## config.mk

```make
export PLATFORM = asap7
export DESIGN_NAME = bb_erisim_hakemi
export DESIGN_NICKNAME = d
export VERILOG_FILES = /design/src/rtl/bb_erisim_hakemi.sv
export SDC_FILE = /design/constraint.sdc
export NUM_CORES = 1
export LEC_CHECK = 0
export BUFFER_PORTS_ARGS = -buffer_cell BUFx2_ASAP7_75t_R
export CAP_MARGIN = 20
export CORE_ASPECT_RATIO = 0.7
export CORE_MARGIN = 1
export CORE_UTILIZATION = 25
export CORNER = WC
export CTS_CLUSTER_SIZE = 30
export DETAILED_ROUTE_END_ITERATION = 7
export PLACE_DENSITY = 0.67
export SYNTH_ARGS = -nofsm -noshare
export SYNTH_HDL_FRONTEND = slang
export SYNTH_SLANG_ARGS = --single-unit
```

## constraint.sdc

```tcl
# times in ps, capacitances in fF
create_clock -name clk_g -period 570 [get_ports clk_g]
set_input_delay 114 -clock clk_g [delete_from_list [all_inputs] [get_ports clk_g]]
set_output_delay 114 -clock clk_g [all_outputs]
set_load 1 [all_outputs]
```

## src/rtl/bb_erisim_hakemi.sv

```systemverilog
// bb_erisim_hakemi: arbitrates the BB port between fetch and loader with a starvation guard.
// Define YUKLE_KILIT_EN to let the loader hold exclusive ownership through yukle_kilit_g.
module bb_erisim_hakemi #(
  parameter int ADRES_BIT    = 32,
  parameter int VERI_BIT     = 32,
  parameter int ACLIK_SINIRI = 8
) (
  input  logic                  clk_g,
  input  logic                  rst_g,
  input  logic                  getir_istek_g,
  input  logic [ADRES_BIT-1:0]  getir_adres_g,
  input  logic                  getir_iptal_g,
  output logic                  getir_kabul_c,
  output logic [VERI_BIT-1:0]   getir_veri_c,
  output logic                  getir_veri_gecerli_c,
  input  logic                  yukle_istek_g,
  input  logic                  yukle_yaz_g,
  input  logic [ADRES_BIT-1:0]  yukle_adres_g,
  input  logic [VERI_BIT-1:0]   yukle_veri_g,
  input  logic [VERI_BIT/8-1:0] yukle_bayt_g,
  input  logic                  yukle_kilit_g,
  output logic                  yukle_kabul_c,
  output logic [VERI_BIT-1:0]   yukle_okunan_c,
  output logic                  yukle_okunan_gecerli_c,
  output logic                  bb_ena_c,
  output logic [VERI_BIT/8-1:0] bb_wea_c,
  output logic [ADRES_BIT-1:0]  bb_addra_c,
  output logic [VERI_BIT-1:0]   bb_dina_c,
  input  logic [VERI_BIT-1:0]   bb_douta_g
);
  localparam int SW = $clog2(ACLIK_SINIRI + 1);
  typedef enum logic [1:0] {
    BOSTA, GETIR, YUKLE
`ifdef YUKLE_KILIT_EN
    , KILIT
`endif
  } durum_t;
  durum_t durum_q, durum_d;
  logic [SW-1:0] aclik_q, aclik_d;
  logic yukle_kazan, getir_kazan, aclik_dolu, kilit_tut, kilit_oku;
`ifdef YUKLE_KILIT_EN
  logic oku_q;
  assign kilit_tut = durum_q == KILIT && yukle_kilit_g;
  assign kilit_oku = durum_q == KILIT && oku_q;
  always_ff @(posedge clk_g or posedge rst_g)
    if (rst_g) oku_q <= 1'b0;
    else oku_q <= yukle_kazan && !yukle_yaz_g;
`else
  logic unused_kilit;
  assign unused_kilit = yukle_kilit_g;
  assign kilit_tut = 1'b0;
  assign kilit_oku = 1'b0;
`endif
  assign aclik_dolu = aclik_q == SW'(ACLIK_SINIRI);
  always_comb begin
    yukle_kazan = yukle_istek_g && (kilit_tut || !getir_istek_g || aclik_dolu);
    getir_kazan = getir_istek_g && !yukle_kazan && !kilit_tut;
    aclik_d = (kilit_tut || !yukle_istek_g || yukle_kazan) ? '0 :
              aclik_dolu ? aclik_q : aclik_q + 1'b1;
    durum_d = yukle_kazan ? (yukle_yaz_g ? BOSTA : YUKLE) : getir_kazan ? GETIR : BOSTA;
`ifdef YUKLE_KILIT_EN
    if (kilit_tut || (yukle_kazan && yukle_kilit_g)) durum_d = KILIT;
`endif
  end
  always_ff @(posedge clk_g or posedge rst_g)
    if (rst_g) begin
      durum_q <= BOSTA;
      aclik_q <= '0;
    end else begin
      durum_q <= durum_d;
      aclik_q <= aclik_d;
    end
  assign getir_kabul_c          = getir_kazan;
  assign yukle_kabul_c          = yukle_kazan;
  assign bb_ena_c               = getir_kazan || yukle_kazan;
  assign bb_wea_c               = (yukle_kazan && yukle_yaz_g) ? yukle_bayt_g : '0;
  assign bb_addra_c             = yukle_kazan ? yukle_adres_g : getir_adres_g;
  assign bb_dina_c              = yukle_veri_g;
  assign getir_veri_c           = bb_douta_g;
  assign yukle_okunan_c         = bb_douta_g;
  assign getir_veri_gecerli_c   = durum_q == GETIR && !getir_iptal_g;
  assign yukle_okunan_gecerli_c = durum_q == YUKLE || kilit_oku;
endmodule

```

After elaboration in Yosys (flattened, before gate mapping)
Index checks and enable logic that the tools add are counted.
{"block": "totals", "output_inout_bits": 137, "register_bits": 6}
{"block": "classes", "reduce_logical": 11, "n_eq_ne": 4, "n_addsub": 1, "muxes": 7}
{"op": "2-to-1 mux 32 bit", "n": 1}
{"op": "2-to-1 mux 4 bit", "n": 3}
{"op": "adder 4 x 1 -> 4 bit, second input constant", "n": 1}
{"op": "equality test 4 bit, second input constant", "n": 1}
{"op": "logical AND 1 bit", "n": 4}
{"op": "logical NOT 1 bit", "n": 4}
{"op": "2-to-1 mux 2 bit", "n": 2}
{"op": "logical OR 1 bit", "n": 3}
{"op": "equality test 2 x 1 -> 1 bit, second input constant", "n": 1}
{"op": "equality test 2 bit, second input constant", "n": 1}
{"op": "!= test 2 x 1 -> 1 bit, second input constant", "n": 1}
{"op": "2-to-1 mux 1 bit", "n": 1}

Logic depth before layout (Yosys ltp)
Gate-level depths: netlist of the first run.
{"block": "logic_depth", "depth_word": 7, "ltp_mapped": 7, "depth_no_buf": 3}

Least setup slack after synthesis of the first run
Ideal clock, no wire load.
{"block": "synth_timing", "path_type": "input -> output", "startpoint": "input port yukle_istek_g", "endpoint": "output port bb_addra_c[10]", "cell_stages": 6, "arrival_time_ps": 345.1, "path_buffers": 3, "path_slack_ps": 110.9, "required_time_ps": 456.0, "cell_sequence": "BUFx4f -> INVx4 -> OR4x2 -> BUFx6f -> AO32x1 -> BUFx3"}
{"block": "synth_between", "elab_chain_cells": 2}
{"item": "from (decl)", "line": "16", "source": "input logic yukle_istek_g,"}
{"item": "logical AND 1 bit", "line": "56", "source": "yukle_kazan = yukle_istek_g && (kilit_tut || !getir_istek_g || aclik_dolu);"}
{"item": "2-to-1 mux 32 bit", "line": "77", "source": "assign bb_addra_c = yukle_kazan ? yukle_adres_g : getir_adres_g;"}
{"item": "to (decl)", "line": "27", "source": "output logic [ADRES_BIT-1:0] bb_addra_c,"}
No other way between the ends.

Worst setup path in the final report of the first run
{"block": "layout_timing", "startpoint": "register aclik_q[1]", "endpoint": "output port bb_addra_c[14]"}
{"block": "layout_between", "elab_chain_cells": 4}
{"item": "from (decl)", "line": "39", "source": "logic [SW-1:0] aclik_q, aclik_d;"}
{"item": "from (signal assigned)", "line": "71", "source": "aclik_q <= aclik_d;"}
{"item": "equality test 4 bit", "line": "54", "source": "assign aclik_dolu = aclik_q == SW'(ACLIK_SINIRI);"}
{"item": "logical OR 1 bit", "line": "56"}
{"item": "logical AND 1 bit", "line": "56"}
{"item": "2-to-1 mux 32 bit", "line": "77"}
No other way between the ends.

==> flow_metrics.py, run 1 <==
metrics = {
    "floorplanning": {
        "die-height_um": 10.12,
        "core-area_sq_um": 90.48,
        "pin_count": 276,
        "rows": 29,
        "dieArea_sq_um": 137.6,
        "initial_core_util": 0.2601,
        "die_w_um": 13.60,
    },
    "place": {
        "hpwl_um": 442.7,
        "dpl_cell_area_sq_um": 22.51,
        "place_congestion": 0.5473,
        "port_buffers": 114,
        "dpl.cell_count": 285,
    },
    "clocking": {
        "clockBufferDepth": 2,
        "cts_tree": "built",
        "insertion_delay_ps": 65,
        "htree_levels": 1,
        "clk_pin_slew_ps": 18,
        "cts_buffers": 3,
        "cts_hold_buf": 0,
        "clockRootBuffer": "BUFx4",
        "clock-sinks": 6,
    },
    "detailed_routing": {
        "drtIter0Drc": 48,
        "vias_per_cell": 6.759,
        "firstDrtPassIters": 4,
        "drc": 0,
        "vias": 1960,
        "ant_nets": 0,
        "wl_per_cell_um": 2.262,
        "routed_wl_um": 656,
    },
    "synth": {
        "synth.area.top_cells": "BUFx2 (33%), AO32x1 (16%), AND2x2 (13%)",
        "yosysWarnings": 1,
        "yosysTopAreaCell": "BUFx2",
        "synth_top_area_frac": 0.3284,
        "synth-seq-cells": 6,
        "mappedNetlistArea_sq_um": 23.53,
        "ys_seq_area_frac": 0.09665,
        "synthesis.instances": 250,
        "ys_types": 26,
        "syn_avg_cell_area_sq_um": 0.09413,
    },
    "sta": {
        "fin_worst_skew_ps": 1.559,
        "slew_headroom": 0.5253,
        "final-hold-violation-count": 0,
        "timing.fmax_mhz": 1823,
        "tightest_slew_ps": 151.9,
        "slew_viol_final": 0,
        "period_needed_ps": 548.7,
        "fin_setup_tns_ps": 0,
        "rsz0062_at_grt": "no",
        "final.period_utilization": 0.9626,
        "setup_viol": 0,
    },
    "layout": {
        "drive_gt1_frac": 0.7026,
        "utilization": 0.2560,
        "antenna_cells": 0,
        "multi_input_area_sq_um": 9.681,
        "n_fill_cell": 413,
        "area_growth_pct": -1.549,
        "final_cells": 290,
        "nets": 373,
        "stdcell_area_sq_um": 23.17,
        "seq_area_sq_um": 2.274,
    },
    "global_route": {
        "grt_pass1_wl_um": 929,
        "grt_usage": 0.05356,
        "grt_pass1_vias": 1968,
        "gr-total-overflow": 0,
        "grt_max_degree": 45,
    },
    "worst_setup_path": {
        "critical_path_buf_inv_count": 1,
        "path_cells": "NAND2x2, OR4x2, AO32x1, BUFx2",
        "start_kind": "flop",
        "slowest_stage": "DFFASRHQNx1",
        "end_kind": "output port",
        "path_delay_family": "simple AND/OR/NAND/NOR gates",
        "cp.required_ps": 456,
        "critPathArrivalTime_ps": 435,
        "worstSetupPathType": "reg -> out",
        "crit_fanout": 16,
        "slowest_delay_ps": 130,
    },
    "power_and_ir_drop": {
        "powerDensity_mw_per_mm2": 1887,
        "leakage_nw": 253.9,
        "vdd_drop_max_v": 0.0003824,
    },
    "flow_run": {
        "max-cap-violations": 0,
    },
    "outcome": {
        "status": "finished clean",
    },
    "min_path": {
        "hold_path.class": "in -> async",
    },
}
-- layout make-up --
cell class                 instances  area share
tie                                6     0.01133
timing repair buffer             117      0.3694
sequential                         6     0.09818
tap                               58     0.07300
inverter                           8     0.01699
multi-input combinational         92      0.4179
clock buffer                       3     0.01322
-- cells in the final DEF, fill, tap and decap left out, types with 2 or more instances in the layout --
| cell type | instances |
|---|---|
| BUFx3 | 2 |
| INVx1 | 7 |
| TIEHIx1 | 6 |
| OAI21x1 | 2 |
| AO32x1 | 32 |
| BUFx4 | 3 |
| DFFASRHQNx1 | 6 |
| AND2x2 | 34 |
| AO31x2 | 2 |
| AND4x1 | 5 |
| BUFx2 | 115 |
| AND3x1 | 4 |
| OR4x2 | 2 |
-- worst paths after layout --
path | startpoint | cells after the start | slack [ps] | to
max in group asynchronous | rst_g | 2 | 481 | aclik_q[1]$_DFF_PP0_
max reg2reg | aclik_q[3]$_DFF_PP0_ | 3 | 229 | durum_q[1]$_DFF_PP0_
max | aclik_q[1]$_DFF_PP0_ | 4 | 21 | bb_addra_c[14]
min in group clk_g | getir_istek_g | 2 | 83 | aclik_q[1]$_DFF_PP0_
min reg2reg | aclik_q[3]$_DFF_PP0_ | 1 | 136 | aclik_q[0]$_DFF_PP0_
min | rst_g | 2 | 67 | durum_q[1]$_DFF_PP0_
-- Yosys cell counts --
master,instances
AO32x1,32
OAI21x1,2
AOI21x1,1
BUFx2,106
AND4x1,5
OR3x1,1
NOR2x1,1
DFFASRHQNx1,6
AO31x2,1
AND5x1,1
NAND2x1,1
AND3x1,4
TIEHIx1,1
BUFx3,31
AO21x1,1
NAND2x2,1
OR4x1,1
XOR2x2,1
OR2x2,1
OR4x2,1
BUFx6f,4
OA21x2,1
AND2x2,34
INVx1,7
BUFx4f,4
INVx4,1
-- layer usage --
metal / wire [um] / GRT usage / share of wire
M7: 0 / 0 / 0
M6: 27 / 0.02617 / 0.041
M5: 70 / 0.02238 / 0.11
M4: 91 / 0.02890 / 0.14
M3: 248 / 0.09218 / 0.38
M2: 218 / 0.1057 / 0.33
-- registers in the layout, summed over array words and instances (netlist names) --
register  flops
aclik_q       4
durum_q       2
-- power by group --
part	internal (W)	total, W	switching (W)
Combinational	0.0000156	0.0000259	0.0000101
Sequential	0.00000646	0.00000678	0.000000313
Clock	0.00000734	0.0000110	0.00000370
Total	0.0000294	0.0000437	0.0000141
-- timing repair --
item                       4_1_cts  5_1_grt
gates cloned                     2        0
setup buffers                    0        0
pin swaps                        1        0
resized for setup                0        1
setup endpoints to repair        6       16
-- kinds of logic (layout without fill, tap and decap cells) --
| group | count (synthesis) | in the layout | synth area share |
|---|---|---|---|
| flip-flops | 6 | 6 | 0.09665 |
| XOR/XNOR | 1 | 1 | 0.006815 |
| AND/OR/NAND/NOR | 51 | 52 | 0.1983 |
| AO/OA/AOI/OAI | 38 | 39 | 0.1914 |
| buffers and inverters | 153 | 128 | 0.5050 |
| other | 1 | 6 | 0.001859 |
-- worst register-to-register path, stage by stage, from the launching register on --
cell and delay (ps):
DFFASRHQNx1 123, INVx1 52, AO31x2 86, AND3x1 50
-- stage by stage --
stage	total power [W]	setup slack (ps)	hold WS, ps
final	0.00004371	21.32	66.68
after global routing	0.00004553	7.587	68.61
after CTS	0.00004399	2.890	67.09
after detailed placement	0.00003250	45.69	129.7
after global placement	0.00003222	46.62	126.9
after floorplan	0.00003617	110.9	105.0
(Power assumes the default switching activity.)
==> inputs of run 2 (changes only) <==
- CORE_ASPECT_RATIO: 0.7 -> 0.8
==> run 2 against run 1 <==
  * Maximum frequency up 0.29%
  * Worst setup slack better by 1.6 ps
  * Cell count up 3.4%
  * Design area up 2.5%
  * Via count down 2.2%
  * Clock skew down 0.086 ps
  * Global-route usage down 0.50 points
  * First-iteration DRC count down 23%
  * Critical endpoint is now bb_addra_c[23]
==> flow_metrics.py, run 2 (synthesis gave the netlist of run 1 again) <==
metrics = {
    "place": {
        "dp_slack_ps": 50.99,
        "port_buffers": 114,
        "place_congestion": 0.5323,
        "hpwl_um": 454.4,
    },
    "clocking": {
        "cts_tree": "built",
        "cts_hold_buf": 0,
        "clockRootBuffer": "BUFx4",
        "clock-sinks": 6,
        "cts_buffers": 3,
        "htree_levels": 1,
        "insertion_delay_ps": 65,
        "clk_pin_slew_ps": 17,
        "clockBufferDepth": 2,
    },
    "detailed_routing": {
        "routed_wl_um": 659,
        "drc": 0,
        "vias": 1917,
        "vias_per_cell": 6.390,
        "firstDrtPassIters": 3,
        "drtIter0Drc": 37,
        "wl_per_cell_um": 2.197,
        "ant_nets": 0,
    },
    "sta": {
        "hold_ws_ps": 65.74,
        "setup_viol": 0,
        "final.period_utilization": 0.9598,
        "slew_viol_final": 0,
        "rsz0062_at_grt": "no",
        "final-hold-violation-count": 0,
        "period_needed_ps": 547.1,
        "fin_worst_skew_ps": 1.473,
        "fin_ws_ps": 22.89,
        "timing.fmax_mhz": 1828,
        "tightest_slew_ps": 151.3,
        "slew_headroom": 0.5273,
    },
    "layout": {
        "drive_gt1_frac": 0.7101,
        "final_common_cell": "BUFx2",
        "final_cell_mix": "BUFx2 (120), AND2x2 (34), AO32x1 (32), INVx1 (7)",
        "antenna_cells": 0,
        "area_growth_pct": 0.8678,
        "largest_registers": "aclik_q: 4 flops, durum_q: 2 flops",
        "seq_area_sq_um": 2.274,
        "multi_input_area_sq_um": 9.681,
        "nets": 379,
        "largest_register_ffs": 4,
        "largest-register": "aclik_q",
        "n_fill_cell": 401,
    },
    "worst_setup_path": {
        "critPathArrivalTime_ps": 433,
        "slowest_delay_ps": 108,
        "worstSetupPathType": "reg -> out",
        "slowest_stage": "DFFASRHQNx1",
        "cp.required_ps": 456,
        "path_cells": "BUFx3, NAND2x2, OR4x2, AO32x1, BUFx2",
        "start_kind": "flop",
        "crit_fanout": 16,
        "end_kind": "output port",
    },
    "power_and_ir_drop": {
        "leakage_nw": 262.8,
        "switchingPower_w": 0.00001385,
        "clockPowerShare": 0.248,
        "seqPwrFrac": 0.155,
        "vdd_drop_max_v": 0.0004259,
        "intPower_w": 0.00002956,
        "swShare": 0.3172,
        "power_frac_comb": 0.597,
        "finalPower_w": 0.00004368,
        "powerDensity_mw_per_mm2": 1840,
    },
    "global_route": {
        "grt_pass1_vias": 1844,
        "grt_usage": 0.04855,
        "grt_pass1_wl_um": 866,
        "grt_max_degree": 45,
        "gr-total-overflow": 0,
    },
    "floorplanning": {
        "pin_count": 276,
        "die_w_um": 12.85,
        "dieArea_sq_um": 137.2,
        "rows": 31,
        "initial_core_util": 0.2603,
        "die-height_um": 10.68,
        "core-area_sq_um": 90.40,
    },
    "flow_run": {
        "max-cap-violations": 0,
    },
    "min_path": {
        "hold_path.class": "in -> async",
    },
    "outcome": {
        "status": "finished clean",
    },
}
run 2: cell types whose count changed in the layout (fill, tap and decap cells not counted):
| cell | delta |
|---|---|
| BUFx2 | +5 |
| BUFx3 | +1 |
run 2: cell type report:
cell class	instances	share of cell area
multi-input cells	92	0.4079
repair buffers	123	0.3796
flip-flops and latches	6	0.09582
well taps	62	0.07617
inverters	8	0.01658
clock buffers	3	0.01290
tie cells	6	0.01106
run 2: what timing repair did:
action	CTS	global route
endpoints found under the setup margin	4	36
gates cloned	0	2
resized for setup	0	1
pin swaps	1	2
setup buffers	0	7
endpoints found under the hold margin	0	0
run 2: power by group through the flow:
stage / Clock [W] / Sequential [W] / Combinational [W]
after CTS: 0.0000110 / 0.00000695 / 0.0000253
after floorplan: 0 / 0.00000673 / 0.0000294
after detailed placement: 0 / 0.00000707 / 0.0000252
final: 0.0000109 / 0.00000676 / 0.0000261
after global routing: 0.0000115 / 0.00000679 / 0.0000274
after global placement: 0 / 0.00000705 / 0.0000250
run 2: final timing paths:
check / from / end / slack, ps / depth (start not counted)
worst max-delay path: aclik_q[2]$_DFF_PP0_ / bb_addra_c[23] / 23 / 5
worst min-delay path: rst_g / aclik_q[1]$_DFF_PP0_ / 66 / 2
worst max register to register: aclik_q[3]$_DFF_PP0_ / durum_q[1]$_DFF_PP0_ / 235 / 3
worst min register to register: aclik_q[3]$_DFF_PP0_ / aclik_q[0]$_DFF_PP0_ / 135 / 1
max in group asynchronous: rst_g / aclik_q[0]$_DFF_PP0_ / 483 / 2
min in group clk_g: getir_istek_g / aclik_q[1]$_DFF_PP0_ / 84 / 2
run 2: per-layer routing:
layer / up-vias / GRT usage / part of all wire / routed length (um)
M7: - / 0 / 0 / 0
M6: 6 / 0.02844 / 0.049 / 32
M5: 74 / 0.02343 / 0.096 / 63
M4: 130 / 0.03200 / 0.16 / 105
M3: 165 / 0.07324 / 0.35 / 232
M2: 845 / 0.09715 / 0.34 / 226
M1: 697 / - / - / -
run 2: critical path, delay by kind of cell, from the launching register on:
kind / cells / cell delay (ps)
AO/OA/AOI/OAI: 1 / 58
buffers and inverters: 2 / 76
flip-flops: 1 / 108
AND/OR/NAND/NOR: 2 / 123
run 2: stage by stage:
step                      area [sq um]  std cells  utilization  setup TNS [ps]
after detailed placement         22.56        288       0.2495               0
after CTS                        22.86        291       0.2529          -2.104
after global placement           22.56        288       0.2495               0
final                            23.74        300       0.2626               0
after global routing             23.74        300       0.2626               0
after floorplan                  23.75        255            -               0
==> inputs of run 3 (changes only) <==
- CORE_UTILIZATION: 25 -> 32
- HOLD_SLACK_MARGIN: default -> 10.0
- PLACE_DENSITY: 0.67 -> 0.82
==> run 3 against run 2 <==
  * Routed wire length down 8.0%
  * Sequential power up 2%
  * Register-to-register slack worse by 16 ps
  * Total power down 7.6%
  * Largest power group unchanged
  * Via count up 1.8%
  * Cell count down 2.7%
  * Global-route usage up 1.2 points
  * Worst setup slack worse by 8.3 ps
  * Worst hold slack better by 10 ps
  * Non-clock buffer count unchanged
  * Clock skew up 1.0 ps
==> flow_metrics.py, run 3 (synthesis gave the netlist of run 1 again) <==
metrics = {
    "power_and_ir_drop": {
        "power_frac_comb": 0.641,
        "intPower_w": 0.00002645,
        "powerDensity_mw_per_mm2": 1740,
        "swShare": 0.3378,
        "switchingPower_w": 0.00001363,
        "clockPowerShare": 0.188,
        "seqPwrFrac": 0.170,
        "leakage_nw": 258.2,
        "vdd_drop_max_v": 0.0003726,
    },
    "flow_run": {
        "max-cap-violations": 0,
    },
    "sta": {
        "fin_worst_skew_ps": 2.508,
        "hold_ws_ps": 76.05,
        "timing.fmax_mhz": 1800,
        "rsz0062_at_grt": "yes",
        "slew_viol_final": 0,
        "setup_viol": 0,
        "final-hold-violation-count": 0,
        "slew_headroom": 0.5461,
        "period_needed_ps": 555.4,
        "final.period_utilization": 0.9744,
        "tightest_slew_ps": 145.2,
    },
    "floorplanning": {
        "initial_core_util": 0.3257,
        "die_w_um": 11.59,
        "dieArea_sq_um": 112.0,
        "core-area_sq_um": 72.26,
        "rows": 28,
        "pin_count": 276,
        "die-height_um": 9.670,
    },
    "worst_setup_path": {
        "cp.required_ps": 456,
        "crit_fanout": 32,
        "end_kind": "output port",
        "critPathArrivalTime_ps": 441,
        "worstSetupPathType": "reg -> out",
        "start_kind": "flop",
        "r2r.worst_path.cells": 5,
    },
    "global_route": {
        "grt_usage": 0.06093,
        "grt.busiest_layer": "M2",
        "grt_pass1_vias": 1873,
        "gr-total-overflow": 0,
        "gr-usage-m2": 0.1191,
        "grt_max_degree": 46,
        "grtUsagem4": 0.02745,
        "m3_usage": 0.1008,
        "grt_pass1_wl_um": 881,
    },
    "clocking": {
        "cts_buffers": 3,
        "clk_pin_slew_ps": 19,
        "clockRootBuffer": "BUFx2",
        "insertion_delay_ps": 53,
        "clockBufferDepth": 2,
        "cts_tree": "built",
        "htree_levels": 1,
        "clock-sinks": 6,
    },
    "layout": {
        "seq_area_sq_um": 2.274,
        "n_fill_cell": 374,
        "stdcell_area_sq_um": 23.18,
        "nets": 377,
        "largest_registers": "aclik_q: 4 flops, durum_q: 2 flops",
        "final_common_cell": "BUFx2",
        "final_cell_mix": "BUFx2 (123), AND2x2 (34), AO32x1 (32), INVx1 (7)",
        "utilization": 0.3208,
        "multi_input_area_sq_um": 9.331,
        "largest-register": "aclik_q",
        "largest_register_ffs": 4,
        "antenna_cells": 0,
        "area_growth_pct": -1.486,
        "drive_gt1_frac": 0.7076,
    },
    "detailed_routing": {
        "firstDrtPassIters": 3,
        "wl_per_cell_um": 2.075,
        "drc": 0,
        "routed_wl_um": 606,
        "vias": 1952,
        "drtIter0Drc": 9,
        "ant_nets": 0,
        "vias_per_cell": 6.685,
    },
    "outcome": {
        "status": "finished clean",
    },
    "place": {
        "hpwl_um": 477.1,
        "place_congestion": 0.5234,
        "dpl_cell_area_sq_um": 22.66,
        "port_buffers": 114,
    },
    "min_path": {
        "hold_path.class": "in -> async",
    },
}
[run 3: cell types whose count changed in the layout (fill, tap and decap cells not counted)]
cell,delta
BUFx2,+3
BUFx4,-3
BUFx3,-1
BUFx6f,+1
AO31x2,-1
OR4x2,-1
[run 3: repair_timing]
item | CTS | global route
hold buffers | 0 | 0
gates resized for setup | 0 | 0
setup buffers | 0 | 4
endpoints found under the setup margin | 0 | 32
[run 3: area by class of cell]
| cell class | count | area share |
|---|---|---|
| well taps | 56 | 0.07044 |
| clock buffers | 3 | 0.009434 |
| tie cells | 6 | 0.01132 |
| inverters | 8 | 0.01698 |
| multi-input cells | 90 | 0.4025 |
| repair buffers | 123 | 0.3912 |
| flip-flops and latches | 6 | 0.09811 |
[run 3: worst paths after layout]
kind | start | end | slack (ps)
setup / recovery | aclik_q[2]$_DFF_PP0_ | bb_addra_c[15] | 15
hold / removal | rst_g | aclik_q[3]$_DFF_PP0_ | 76
setup reg to reg | aclik_q[1]$_DFF_PP0_ | durum_q[1]$_DFF_PP0_ | 219
hold reg to reg | aclik_q[3]$_DFF_PP0_ | aclik_q[0]$_DFF_PP0_ | 131
max in group asynchronous | rst_g | aclik_q[0]$_DFF_PP0_ | 471
min in group clk_g | getir_istek_g | aclik_q[2]$_DFF_PP0_ | 96
[run 3: power groups by stage]
stage	logic, W	registers [W]	clock network (W)
after floorplan	0.0000294	0.00000673	0
after CTS	0.0000258	0.00000695	0.00000760
after detailed placement	0.0000257	0.00000707	0
after global routing	0.0000272	0.00000690	0.00000811
final	0.0000259	0.00000687	0.00000759
after global placement	0.0000253	0.00000704	0
[run 3: through the flow]
| stage | setup WS [ps] | cells | setup TNS, ps | power [W] |
|---|---|---|---|---|
| 2_1_floorplan | 110.9 | 255 | 0 | 0.00003617 |
| 4_1_cts | 9.230 | 288 | 0 | 0.00004030 |
| 3_3_place_gp | 73.64 | 285 | 0 | 0.00003239 |
| 3_5_place_dp | 69.81 | 285 | 0 | 0.00003273 |
| 5_1_grt | -0.2869 | 292 | -0.2961 | 0.00004217 |
| 6_report | 14.59 | 292 | 0 | 0.00004034 |
[run 3: metal layers]
layer  part of all wire  vias to the layer above  routed length, um
M7                    0                        -                  0
M6                0.051                        2                 31
M5                 0.12                       75                 71
M4                 0.14                      145                 84
M3                 0.36                      188                220
M2                 0.33                      855                198
M1                    -                      687                  -
[run 3: worst max-delay path, cell delays in order, from the launching register on]
cell and delay (ps):
DFFASRHQNx1 129, NAND2x2 27, OR4x2 128, AO32x1 66, BUFx2 33
